[config.mk]
export PLATFORM = ihp-sg13g2
export DESIGN_NAME = mem2_stage
export DESIGN_NICKNAME = d
export VERILOG_FILES = /design/src/rtl/mem2_stage_pkg.sv /design/src/rtl/mem2_stage_load_align.sv /design/src/rtl/mem2_stage.sv
export SDC_FILE = /design/constraint.sdc
export NUM_CORES = 1
export LEC_CHECK = 0
export BUFFER_PORTS_ARGS = -buffer_cell sg13g2_buf_2
export CAP_MARGIN = 20
export CORE_ASPECT_RATIO = 1.75
export CORE_MARGIN = 20
export CORE_UTILIZATION = 61
export DETAILED_ROUTE_END_ITERATION = 6
export GPL_TIMING_DRIVEN = 0
export PLACE_DENSITY = 0.88
export SLEW_MARGIN = 40
export SYNTH_ARGS = -nofsm -noshare
export SYNTH_HDL_FRONTEND = slang
export SYNTH_HIERARCHICAL = 1
export SYNTH_SLANG_ARGS = --single-unit
[constraint.sdc]
create_clock -name clk -period 5.9 [get_ports clk]
set_input_delay 1.475 -clock clk [delete_from_list [all_inputs] [get_ports clk]]
set_output_delay 1.475 -clock clk [all_outputs]
set_load 0.02 [all_outputs]
[src/rtl/mem2_stage_pkg.sv]
// Shared types for the MEM2 pipeline stage: load-type fields, write-back select
// encodings and the response-tracking FSM states.
package mem2_stage_pkg;

  typedef struct packed {
    logic       rd;
    logic       sgn;
    logic [1:0] size;
  } load_type_t;

  localparam logic [1:0] WB_PC8  = 2'b00;
  localparam logic [1:0] WB_ALU  = 2'b01;
  localparam logic [1:0] WB_OUTB = 2'b10;
  localparam logic [1:0] WB_LOAD = 2'b11;

  localparam logic [1:0] SZ_B = 2'd0;
  localparam logic [1:0] SZ_H = 2'd1;

  typedef enum logic [1:0] {IDLE, WAIT, HOLD, DRAIN} mem2_state_t;

endpackage

[src/rtl/mem2_stage_load_align.sv]
// Combinational load aligner: picks the addressed byte/half of the response
// word and sign- or zero-extends it; word loads pass through.
module load_align
  import mem2_stage_pkg::*;
(
  input  logic [31:0] i_rdata,
  input  logic [1:0]  i_off,
  input  logic        i_sgn,
  input  logic [1:0]  i_size,
  output logic [31:0] o_data
);

  logic [7:0]  w_byte;
  logic [15:0] w_half;

  assign w_byte = i_rdata[{i_off, 3'b000} +: 8];
  assign w_half = i_off[1] ? i_rdata[31:16] : i_rdata[15:0];

  always_comb begin
    case (i_size)
      SZ_B:    o_data = {{24{i_sgn & w_byte[7]}}, w_byte};
      SZ_H:    o_data = {{16{i_sgn & w_half[15]}}, w_half};
      default: o_data = i_rdata;
    endcase
  end

endmodule

[src/rtl/mem2_stage.sv]
// Second memory stage: latches MEM results, tracks the outstanding DCache load
// response, aligns load data and selects the write-back / bypass value.
module mem2_stage
  import mem2_stage_pkg::*;
#(
  parameter int RESP_TIMEOUT = 256
) (
  input  logic        clk,
  input  logic        resetn,
  input  logic        MEM2_Flush,
  input  logic        MEM2_Wr,
  input  logic [31:0] MEM_PC,
  input  logic [31:0] MEM_ALUOut,
  input  logic [31:0] MEM_OutB,
  input  logic [4:0]  MEM_Dst,
  input  logic        MEM_RFWr,
  input  logic [1:0]  MEM_WbSel,
  input  logic [3:0]  MEM_LoadType,
  input  logic        MEM_IsABranch,
  input  logic        MEM_DReqIssued,
  input  logic        dcache_rvalid,
  input  logic [31:0] dcache_rdata,
  output logic [31:0] MEM2_PC,
  output logic [4:0]  MEM2_Dst,
  output logic        MEM2_RFWr,
  output logic [31:0] MEM2_Result,
  output logic        MEM2_ResultValid,
  output logic        MEM2_IsABranch,
  output logic        MEM2_StallReq,
  output logic        dbg_timeout
);

  localparam logic [31:0] RT = 32'(RESP_TIMEOUT);

  logic        r_vld, r_rfwr, r_br;
  logic [31:0] r_pc, r_alu, r_outb, r_hold, r_cnt;
  logic [4:0]  r_dst;
  logic [1:0]  r_wbsel;
  load_type_t  r_lt;
  logic        r_timeout;
  mem2_state_t r_state, w_state_nxt;

  logic        w_new_req, w_waiting;
  logic [31:0] w_ld_src, w_ld_data, w_result;

  assign w_new_req = MEM2_Wr & ~MEM2_Flush & MEM_DReqIssued;
  assign w_waiting = (r_state == WAIT) || (r_state == DRAIN);

  always_ff @(posedge clk) begin
    if (!resetn || MEM2_Flush) begin
      r_vld   <= 1'b0;
      r_pc    <= '0;
      r_alu   <= '0;
      r_outb  <= '0;
      r_dst   <= '0;
      r_rfwr  <= 1'b0;
      r_wbsel <= '0;
      r_lt    <= '0;
      r_br    <= 1'b0;
    end else if (MEM2_Wr) begin
      r_vld   <= 1'b1;
      r_pc    <= MEM_PC;
      r_alu   <= MEM_ALUOut;
      r_outb  <= MEM_OutB;
      r_dst   <= MEM_Dst;
      r_rfwr  <= MEM_RFWr;
      r_wbsel <= MEM_WbSel;
      r_lt    <= load_type_t'(MEM_LoadType);
      r_br    <= MEM_IsABranch;
    end
  end

  // A load entering on the same edge its predecessor completes goes straight
  // back to WAIT so back-to-back loads never pass through IDLE unprotected.
  always_comb begin
    w_state_nxt = r_state;
    case (r_state)
      IDLE:  if (w_new_req && !dcache_rvalid) w_state_nxt = WAIT;
      WAIT: begin
        if (dcache_rvalid) begin
          if (MEM2_Flush)   w_state_nxt = IDLE;
          else if (MEM2_Wr) w_state_nxt = w_new_req ? WAIT : IDLE;
          else              w_state_nxt = HOLD;
        end else if (MEM2_Flush) begin
          w_state_nxt = DRAIN;
        end
      end
      HOLD: begin
        if (MEM2_Flush)   w_state_nxt = IDLE;
        else if (MEM2_Wr) w_state_nxt = w_new_req ? WAIT : IDLE;
      end
      DRAIN: if (dcache_rvalid) w_state_nxt = w_new_req ? WAIT : IDLE;
      default: w_state_nxt = IDLE;
    endcase
  end

  always_ff @(posedge clk) begin
    if (!resetn) begin
      r_state   <= IDLE;
      r_hold    <= '0;
      r_cnt     <= '0;
      r_timeout <= 1'b0;
    end else begin
      r_state   <= w_state_nxt;
      r_timeout <= 1'b0;
      if (r_state == WAIT && dcache_rvalid && !MEM2_Flush && !MEM2_Wr)
        r_hold <= dcache_rdata;
      // Counter saturates at RT so the debug pulse fires only once per wait.
      if (w_waiting && !dcache_rvalid && w_state_nxt == r_state) begin
        if (r_cnt != RT) r_cnt <= r_cnt + 32'd1;
        r_timeout <= (RT != 32'd0) && (r_cnt == RT - 32'd1);
      end else begin
        r_cnt <= '0;
      end
    end
  end

  assign w_ld_src = (r_state == HOLD) ? r_hold : dcache_rdata;

  load_align u_align (
    .i_rdata (w_ld_src),
    .i_off   (r_alu[1:0]),
    .i_sgn   (r_lt.sgn),
    .i_size  (r_lt.size),
    .o_data  (w_ld_data)
  );

  always_comb begin
    w_result = '0;
    if (r_vld) begin
      case (r_wbsel)
        WB_PC8:  w_result = r_pc + 32'd8;
        WB_ALU:  w_result = r_alu;
        WB_OUTB: w_result = r_outb;
        default: w_result = w_ld_data;
      endcase
    end
  end

  assign MEM2_PC          = r_pc;
  assign MEM2_Dst         = r_dst;
  assign MEM2_RFWr        = r_rfwr;
  assign MEM2_IsABranch   = r_br;
  assign MEM2_Result      = w_result;
  assign MEM2_ResultValid = r_vld & ~(r_lt.rd & w_waiting);
  assign MEM2_StallReq    = ~dcache_rvalid &
                            ((r_state == WAIT) || ((r_state == DRAIN) && MEM_DReqIssued));
  assign dbg_timeout      = r_timeout;

endmodule

# Word-level counts from Yosys, hierarchy flattened
# Cells that the tools add are included.
# W data, S select, Z words.
# totals
reg_bits,177
latch_bits,0
ramBits,0
mem_bits_ro,0
in_bits,147
word_cells,70
memories,0
# classes
n_addsub,2
multipliers,0
div_mod_pow,0
n_lt_le_gt_ge,0
n_eq_ne,9
shift,1
mux,15
n_bitwise,10
n_reduce_logical,18
# op_table
operator,n
$pmux W32 S3,1
$mux W32,2
$pmux W32 S2,1
$add A32 B1 Y32 const B,1
$add A32 B4 Y32 const B,1
$eq A32 B8 Y1 const B,1
$ne A32 B9 Y1 const B,1
$shiftx A32 B6 Y8,1
$mux W16,1
$mux W2,8
$pmux W2 S4,1
$and A1 B1 Y1,7
$logic_and A1 B1 Y1,7
$eq A2 B1 Y1 const B,3
$eq A2 B2 Y1 const B,3
$logic_not A2 Y1,3
$logic_not A1 Y1,4
$logic_or A1 B1 Y1,3
$not A1 Y1,3
$eq A2 B2 Y1,1
$reduce_and A2 Y1,1
$mux W1,1

# Logic depth before layout (Yosys ltp)
# Gate-level depths: netlist (run 1).
# depth
ltp_word,11
depth_mapped,15
mapped_depth_nobuf,10

# By module
# Netlist (run 1), hierarchy kept.
# modules_own_cells
mod,n_inst,cells_each,area_each_um2,seq_area_each_um2
mem2_stage,1,1034,17344.9,8671.0
load_align,1,124,1227.8,0.0

# Worst setup path after synthesis (run 1)
# Ideal clock, no wire load.
# synth_timing
kind,input-to-output
start,in dcache_rdata[15]
end,out MEM2_Result[25]
arrival_time_ns,2.543
required_time_ns,4.425
slack_ns,1.882
cell_stages,11
path_buffers,2
cell_sequence,mux2_1 > mux2_2 > mux2_2 > nand3_1 > buf_8 > buf_8 > o21ai_1 > mux2_1 > a22oi_1 > nand2b_1 > o21ai_1
# synth_via
elab_chain_len,6
elab_cells_between_ends,8
cone_classes,shift (1); mux (5); bitwise (2)
# synth_rtl
item,line,rtl
start: declaration,mem2_stage.sv:22,"input logic [31:0] dcache_rdata,"
$mux W32 (*),mem2_stage.sv:118,assign w_ld_src = (r_state == HOLD) ? r_hold : dcache_rdata;
$shiftx A32 B6 Y8 / $mux W16 (equally long branches),"mem2_stage_load_align.sv:16, mem2_stage_load_align.sv:17",
$and A1 B1 Y1 (on tied branches),"mem2_stage_load_align.sv:21, mem2_stage_load_align.sv:22",
$pmux W32 S2 (*),mem2_stage_load_align.sv:20,case (i_size)
net w_ld_data[25],mem2_stage.sv:44,"logic [31:0] w_ld_src, w_ld_data, w_result;"
$pmux W32 S3 (*),mem2_stage.sv:131,case (r_wbsel)
$mux W32 (*),mem2_stage.sv:130,if (r_vld) begin
end: declaration,mem2_stage.sv:26,"output logic [31:0] MEM2_Result,"
# The timed path passes the listed nets; every way through them passes the cells marked *.

# Worst setup path in the final report (run 1)
# layout_timing
start,in dcache_rdata[15]
end,out MEM2_Result[12]
# layout_via
elab_chain_len,6
# layout_rtl
item,line,rtl
$mux W32,mem2_stage.sv:118,
net w_ld_src[15],mem2_stage.sv:44,
$shiftx A32 B6 Y8,mem2_stage_load_align.sv:16,"assign w_byte = i_rdata[{i_off, 3'b000} +: 8];"
$and A1 B1 Y1,mem2_stage_load_align.sv:21,"SZ_B: o_data = {{24{i_sgn & w_byte[7]}}, w_byte};"
$pmux W32 S2,mem2_stage_load_align.sv:20,
net w_ld_data[12],mem2_stage.sv:44,
$pmux W32 S3,mem2_stage.sv:131,
$mux W32,mem2_stage.sv:130,
# The timed path passes the listed nets, and every way through them passes these cells.

==> impl_metrics.ini, run 1 <==
[floorplan]
dieHeight_um = 271
core-area_mm2 = 0.0298
io_pins = 221
dieArea_mm2 = 0.0466
fp-row-count = 60
taps = 0
start_util_pct = 62.3
dieWidth_um = 172

[detailed_routing]
antenna_left = 0
vias = 10341
wirelength_um = 50400
routedWlPerCell_um = 29.8
dr.first_iter.drc_count = 970
via_per_inst = 6.11
drc = 0
first_pass_iters = 5

[cts]
clk_latency_ns = 0.38
cts-buffers-inserted = 49
cts_setup_buffers = 0
cts_resized = 0
cts_tree = built
htree_levels = 5
clock_tree.root_cell = buf_8
hold_buffers = 0
clk_pin_slew_ns = 0.03
clkSinkCount = 177
cts.path.max_buffers = 3

[global_route]
antenna_found_initial = 0
grt_pass1_vias = 9769
grt_max_degree = 17
grt-ovfl-total = 0
track_usage_pct = 14.5
grt_first_pass_wirelength_um = 73300

[power]
vdd_ir_drop_max_mv = 4.01
p_leak_nw = 527
internal-power_mw = 2.55
p_comb_share_pct = 6.5
powerDensity_mw_per_mm2 = 129
clkPwrFrac_pct = 39.6
seq_power_share_pct = 53.9
switching_share_pct = 17.5
p_sw_mw = 0.540

[layout]
layout.cells.non_filler = 1693
area_growth_pct = 29.1
n_antenna_cell = 0
fin_nets = 1827
drive_above_1_share_pct = 17.1

[placed_design]
place_hpwl_um = 40600
io_buffer_count = 217
dp_cells = 1629
gp_congestion = 0.568

[setup_path]
startpoint_type = input port
regToRegStartpoint = r_cnt[1]
path_max_fanout = 8
reg2reg_depth = 8
cp.arrival_ns = 3.12
r2r_slack_ns = 4.21
crit_path_end_kind = primary output
worstSetupPathType = input port to primary output
r2r-end = r_cnt[26]
cp.required_ns = 4.43

[timing]
min_period_ns = 4.59
finalCritPeriodShare_pct = 77.8
fin_skew_ns = 0.0210
hold_violations = 0
grt_setup_unrepaired = no
finalMaxSlewViolations = 0
fanout_violations = 1
slew_headroom_pct = 80.7
setup_viol = 0
tns_ns = 0
clock.fmax_ghz = 0.218
worst_slew_pin_slew_ns = 0.484

[yosys]
synth_seq_cells = 177
syn-cell-area_mm2 = 0.0186
ys_seq_area_share_pct = 46.7
synthTopCellsByCount = 263 x nand2_1, 177 x dfrbpq_1, 120 x a21oi_1
synth_cells = 1158
yosysWarnings = 4
ys_types = 33
yosysMostFrequentCell = nand2_1
yosysTopAreaCellShare_pct = 46.7
yosys_most_used_dff = dfrbpq_1
syn_avg_cell_area_um2 = 16.0
ys_top_cells_by_area = dfrbpq_1 47%, nand2_1 10%, mux2_1 8.3%
synth.largest_area_cell = dfrbpq_1

[hold_path]
min_path_cells = 2
min-delay-path-class = register to register
worstHoldEndpoint = MEM2_Dst[1]
hold_start = MEM2_Dst[1]

[job]
max_cap_violations = 0

[outcome]
status = finished with violations
violations = fanout limit
[through the flow]
step | total power, mW | hold WS, ns | instance area, um2 | utilization, % | setup slack (ns)
after floorplan | 1.78 | 0.266 | 19900 | - | 1.88
after global placement | 1.86 | 0.288 | 21800 | 73.2 | 1.52
after detailed placement | 1.87 | 0.293 | 22400 | 75.0 | 1.30
after CTS | 3.08 | 0.301 | 24000 | 80.4 | 1.29
after global routing | 3.16 | 0.318 | 24000 | 80.4 | 1.09
final | 3.09 | 0.306 | 24000 | 80.4 | 1.31
[per-layer routing]
layer	track usage [%]	up-vias	part of all wire (%)	wire length (um)
Metal5	0	-	0.095	48
Metal4	2.17	8	11	5780
Metal3	18.1	677	36	18100
Metal2	40.5	4687	52	26400
Metal1	-	4969	-	-
[how the worst max path moves through the flow]
stage	from	end	slack, ns	cells after the start
after floorplan	dcache_rdata[15]	MEM2_Result[25]	1.88	11
after global placement	dcache_rdata[15]	MEM2_Result[13]	1.52	13
after detailed placement	dcache_rdata[15]	MEM2_Result[12]	1.30	14
after CTS	dcache_rdata[15]	MEM2_Result[12]	1.29	14
after global routing	r_state[0]	MEM2_Result[12]	1.09	18
final	dcache_rdata[15]	MEM2_Result[12]	1.31	14
[logic make-up after synthesis]
kind of cell	share of synthesized area, %
other	0.0391
muxes	10.2
DFF	46.7
AOI/OAI and AO/OA	11.6
buffers and inverters	5.01
xor gates and xnor gates	4.45
and+or+nand+nor	22.0
[final cells by class]
class                   count  area [um2]
fillers                  1191        5860
clock buffers              49        1500
repair buffers            295        2530
flip-flops and latches    177        8670
tie cells                 177        1280
plain buffers              99         882
multi-input cells         872        8960
inverters                   9        49.0
clock inverters            15        81.6
[critical path, stage by stage]
cell	delay, ns
buf_2	0.06
mux2_1	0.18
mux2_2	0.17
mux2_2	0.15
nand3_1	0.08
buf_8	0.10
buf_8	0.07
buf_1	0.16
nand2_1	0.10
mux2_1	0.15
a22oi_1	0.09
nand2b_1	0.10
o21ai_1	0.10
buf_2	0.13
[sequential cells by signal, indices dropped and copies added (netlist names)]
name,count
r_state,2
r_alu,32
dbg_timeout,1
r_vld,1
MEM2_PC,32
r_wbsel,2
MEM2_IsABranch,1
r_outb,32
MEM2_RFWr,1
r_lt,4
MEM2_Dst,5
r_cnt,32
r_hold,32
[power groups by stage]
stage | Clock (mW) | Combinational, mW | Sequential, mW
2_1_floorplan | 0 | 0.101 | 1.68
3_3_place_gp | 0 | 0.178 | 1.68
3_5_place_dp | 0 | 0.193 | 1.68
4_1_cts | 1.22 | 0.195 | 1.66
5_1_grt | 1.28 | 0.218 | 1.67
6_report | 1.22 | 0.201 | 1.66
[layout by cell type (no fill, tap or decap), types with 46 or more instances in the layout]
cell / n
o21ai_1: 46
buf_2: 223
mux2_1: 85
nor2_1: 56
and2_1: 51
dfrbpq_1: 177
nand2_1: 263
tiehi: 177
a21oi_1: 120
buf_1: 160
Note: power is estimated with default switching activity, not from simulation.
==> inputs of run 2 (changes only) <==
- CORE_UTILIZATION: 61 -> 51
- PLACE_DENSITY: 0.88 -> 0.79
- clock period: 5.9 -> 3.7 ns (I/O delays scaled with it)
==> run 2 against run 1 <==
Against the previous run: the run still ends with fanout limit unresolved; via count fell by 2.6%; critical path type is now register to primary output; final cell count is the same; critical endpoint is now MEM2_Result[8]; non-clock buffer count unchanged; sequential power rose by 60%; largest cell class unchanged.
==> impl_metrics.ini, run 2 (synthesized netlist as in run 1, its figures left out) <==
[timing]
fin_skew_ns = 0.00563
worst_slack_ns = 0.135
clock.fmax_ghz = 0.280
tns_ns = 0
slew_headroom_pct = 79.8
setup_viol = 0
hold_violations = 0
fanout_violations = 1
finalCritPeriodShare_pct = 96.4
min_period_ns = 3.57
finalMaxSlewViolations = 0
worst_slew_pin_slew_ns = 0.507
grt_setup_unrepaired = no
holdWs_ns = 0.303

[placed_design]
io_buffer_count = 217
gp_congestion = 0.550
dp_cells = 1629
place_hpwl_um = 41800
dpl_worst_slack_ns = 0.0817

[setup_path]
cp.required_ns = 2.77
crit_path_end_kind = primary output
cp.arrival_ns = 2.64
worstSetupPathType = register to primary output
reg2reg_depth = 8
path_max_fanout = 8
startpoint_type = register

[floorplan]
core-area_mm2 = 0.0359
dieArea_mm2 = 0.0539
start_util_pct = 51.7
fp-row-count = 66
dieWidth_um = 184
io_pins = 221
dieHeight_um = 292
taps = 0

[global_route]
track_usage_pct = 12.5
grt_pass1_vias = 9745
antenna_found_initial = 0
grt_first_pass_wirelength_um = 73600
grt-ovfl-total = 0
grt_max_degree = 17

[layout]
area_growth_pct = 29.3
fin_nets = 1827
seq_area_mm2 = 0.00867
layout.cells.non_filler = 1693
n_antenna_cell = 0
nFillCells = 1842
multi_input_area_mm2 = 0.00897
drive_above_1_share_pct = 17.8
mostFrequentLayoutCells = 263 x nand2_1, 227 x buf_2, 177 x tiehi
final_common_cell = nand2_1

[detailed_routing]
dr.first_iter.drc_count = 816
drc = 0
first_pass_iters = 6
metal2_length_um = 27100
routedWlPerCell_um = 29.9
vias = 10070
wirelength_um = 50500
antenna_left = 0
wl_metal4_um = 4530
via_per_inst = 5.95
metal3_length_um = 18900

[cts]
clk_latency_ns = 0.37
clock_tree.root_cell = buf_8
clkSinkCount = 177
cts-buffers-inserted = 49
clk_pin_slew_ns = 0.03
hold_buffers = 0
cts_tree = built
htree_levels = 5
cts.path.max_buffers = 3

[hold_path]
min-delay-path-class = register to register
min_path_cells = 2

[power]
vdd_ir_drop_max_mv = 6.31
p_leak_nw = 876
powerDensity_mw_per_mm2 = 205

[job]
max_cap_violations = 0

[outcome]
status = finished with violations
violations = fanout limit
## run 2: through the flow
stage               area [um2]  utilization [%]  power [mW]
finish                   24000             66.9        4.93
global route             24000             66.9        5.03
CTS                      24000             66.8        4.92
detailed placement       22400             62.3        2.99
global placement         21800             60.7        2.97
floorplan                19900                -        2.84
## run 2: worst max-delay path, stage by stage (launching register included)
cell      delay, ns
dfrbpq_2       0.24
nand2b_1       0.10
buf_4          0.11
buf_1          0.12
buf_4          0.16
mux2_2         0.16
nor2_1         0.05
a21oi_1        0.10
nand3_1        0.14
buf_8          0.12
buf_8          0.07
buf_1          0.14
nand2_1        0.07
nand2b_1       0.08
o21ai_1        0.07
a221oi_1       0.34
buf_2          0.20
## run 2: worst paths after layout
kind	start	endpoint	slack [ns]
setup reg to reg	r_cnt[1]	r_cnt[26]	2.09
setup / recovery	r_state[0]	MEM2_Result[8]	0.13
hold / removal	r_alu[29]	r_alu[29]	0.30
hold reg to reg	r_alu[29]	r_alu[29]	0.30
## run 2: power by group
group / switching, mW / internal (mW)
Clock: 0.655 / 1.30
Sequential: 0.0187 / 2.64
Combinational: 0.191 / 0.130
## run 2: area by class of cell
| class | instances | area share (%) |
|---|---|---|
| multi-input cells | 872 | 37.3 |
| flip-flops and latches | 177 | 36.1 |
| repair buffers | 298 | 10.8 |
| clock buffers | 49 | 6.26 |
| tie cells | 177 | 5.35 |
| plain buffers | 96 | 3.60 |
| clock inverters | 15 | 0.340 |
| inverters | 9 | 0.204 |
## run 2: repair_timing
item | CTS | global route
pin swaps | 1 | 2
endpoints found under the setup margin | 20 | 10
resized for setup | 6 | 8
cloned | 0 | 0
setup buffers | 3 | 0
## run 2: per-layer routing
layer | GRT usage [%] | share of wire (%)
Metal2 | 34.6 | 54
Metal5 | 0 | 0
Metal4 | 1.59 | 9.0
Metal3 | 16.3 | 37
==> inputs of run 3 (changes only) <==
==> constraint.sdc (replaced) <==
create_clock -name clk -period 3.7 [get_ports clk]
set_input_delay 0.185 -clock clk [delete_from_list [all_inputs] [get_ports clk]]
set_output_delay 0.185 -clock clk [all_outputs]
set_load 0.02 [all_outputs]
==> run 3 against run 2 <==
Against the previous run: the run still ends with fanout limit unresolved; register-to-register slack about the same; worst hold slack worse by 0.29 ns; die area unchanged; critical path depth rose by 1; design area up 6.5%; non-clock buffer count grew 98.
==> impl_metrics.ini, run 3 (synthesized netlist as in run 1, its figures left out) <==
[timing]
setup_viol = 0
worst_slew_pin_slew_ns = 0.512
fanout_violations = 1
finalMaxSlewViolations = 0
slew_headroom_pct = 79.6
finalCritPeriodShare_pct = 88.9
hold_violations = 0
min_period_ns = 3.29
fin_skew_ns = 0.00591
tns_ns = 0
clock.fmax_ghz = 0.304
grt_setup_unrepaired = no

[setup_path]
timing.critical_path.buf_inv = 8
worstSetupPathType = register to primary output
cpMostUsedCell = buf_1
cp.arrival_ns = 3.10
path_max_fanout = 8
crit_path_end_kind = primary output
startpoint_type = register
worst_path_largest_cell_delay_ns = 0.34
cp.required_ns = 3.51
critPathSlowestCell = a221oi_1
cpLargestDelayFamily = buffers and inverters
crit_chain = buf_1 -> nand2b_1 -> buf_1 -> buf_1 -> buf_1 -> mux2_1 -> mux2_2 -> mux2_2 -> nand3_1 -> buf_8 -> buf_8 -> buf_1 -> nand2_1 -> nand2b_1 -> o21ai_1 -> a221oi_1 -> buf_2

[cts]
clock_tree.root_cell = buf_8
cts.path.max_buffers = 3
clk_latency_ns = 0.37
cts_tree = built
clk_pin_slew_ns = 0.03
hold_buffers = 96
htree_levels = 5
cts_setup_buffers = 0
cts_resized = 0
clkSinkCount = 177
cts-buffers-inserted = 49

[layout]
n_antenna_cell = 0
fin_nets = 1925
fin_util_pct = 71.2
nFillCells = 1672
area_growth_pct = 37.7
seq_area_mm2 = 0.00867
drive_above_1_share_pct = 16.2
layout.cells.non_filler = 1791
multi_input_area_mm2 = 0.00896
final_common_cell = nand2_1
mostFrequentLayoutCells = 263 x nand2_1, 223 x buf_2, 177 x dfrbpq_1, 177 x tiehi, 160 x buf_1

[floorplan]
core-area_mm2 = 0.0359
taps = 0
start_util_pct = 51.7
dieWidth_um = 184
dieArea_mm2 = 0.0539
io_pins = 221
fp-row-count = 66
dieHeight_um = 292

[detailed_routing]
top_layer = Metal4
first_pass_iters = 5
via_per_inst = 5.91
drc = 0
metal2_length_um = 28700
routedWlPerCell_um = 29.7
dr.first_iter.drc_count = 949
vias = 10581
wl_metal4_um = 5070
metal3_length_um = 19400
antenna_left = 0
wirelength_um = 53200

[outcome]
violations = fanout limit
status = finished with violations

[global_route]
antenna_found_initial = 0
track_usage_pct = 13.1
grt_first_pass_wirelength_um = 77400
grt-ovfl-total = 0
grt_pass1_vias = 10257
grt_max_degree = 17

[placed_design]
io_buffer_count = 217
place_hpwl_um = 41800
gp_congestion = 0.550
dp_cells = 1629

[power]
vdd_ir_drop_max_mv = 6.28
powerDensity_mw_per_mm2 = 195
p_leak_nw = 822

[hold_path]
min-delay-path-class = input port to register

[job]
max_cap_violations = 0
==> run 3: changes by cell type in the layout (fill, tap and decap cells not counted), sizes merged <==
cell	change
dlygate4sd3	+98
==> run 3: routing by layer <==
metal   vias up  global-route usage [%]
Metal3      527                    16.5
Metal2     4885                    36.9
Metal1     5169                       -
Metal5        -                       0
Metal4        0                    1.67
==> run 3: worst min-delay path, stage by stage <==
cell     delay [ns]
buf_2          0.06
nand2_1        0.04
a21oi_1        0.07
==> run 3: area by class of cell <==
| type | count | area share (%) |
|---|---|---|
| multi-input cells | 872 | 35.1 |
| flip-flops and latches | 177 | 33.9 |
| repair buffers | 393 | 16.2 |
| clock buffers | 49 | 5.88 |
| tie cells | 177 | 5.02 |
| plain buffers | 99 | 3.45 |
| clock inverters | 15 | 0.319 |
| inverters | 9 | 0.192 |
==> run 3: metrics by stage <==
stage	total power, mW	setup slack [ns]	instance area (um2)	hold slack [ns]
CTS	4.98	0.382	25500	0.00136
global placement	2.97	1.02	21800	0.286
floorplan	2.84	1.67	19900	0.257
global route	5.10	0.218	25600	0.00121
finish	4.99	0.411	25600	0.0168
detailed placement	2.99	0.822	22400	0.295
==> run 3: final timing paths <==
| path | from | endpoint | slack, ns | depth (start not counted) |
|---|---|---|---|---|
| max | r_state[0] | MEM2_Result[8] | 0.41 | 17 |
| max reg2reg | r_state[0] | r_hold[26] | 2.08 | 7 |
| min | MEM_OutB[18] | r_outb[18] | 0.02 | 3 |
| min reg2reg | r_alu[29] | r_alu[29] | 0.30 | 2 |
==> run 3: power by group <==
part / total, mW / switching (mW) / internal (mW)
logic: 0.391 / 0.206 / 0.185
clock network: 1.95 / 0.651 / 1.30
registers: 2.65 / 0.0187 / 2.64
total: 4.99 / 0.876 / 4.12
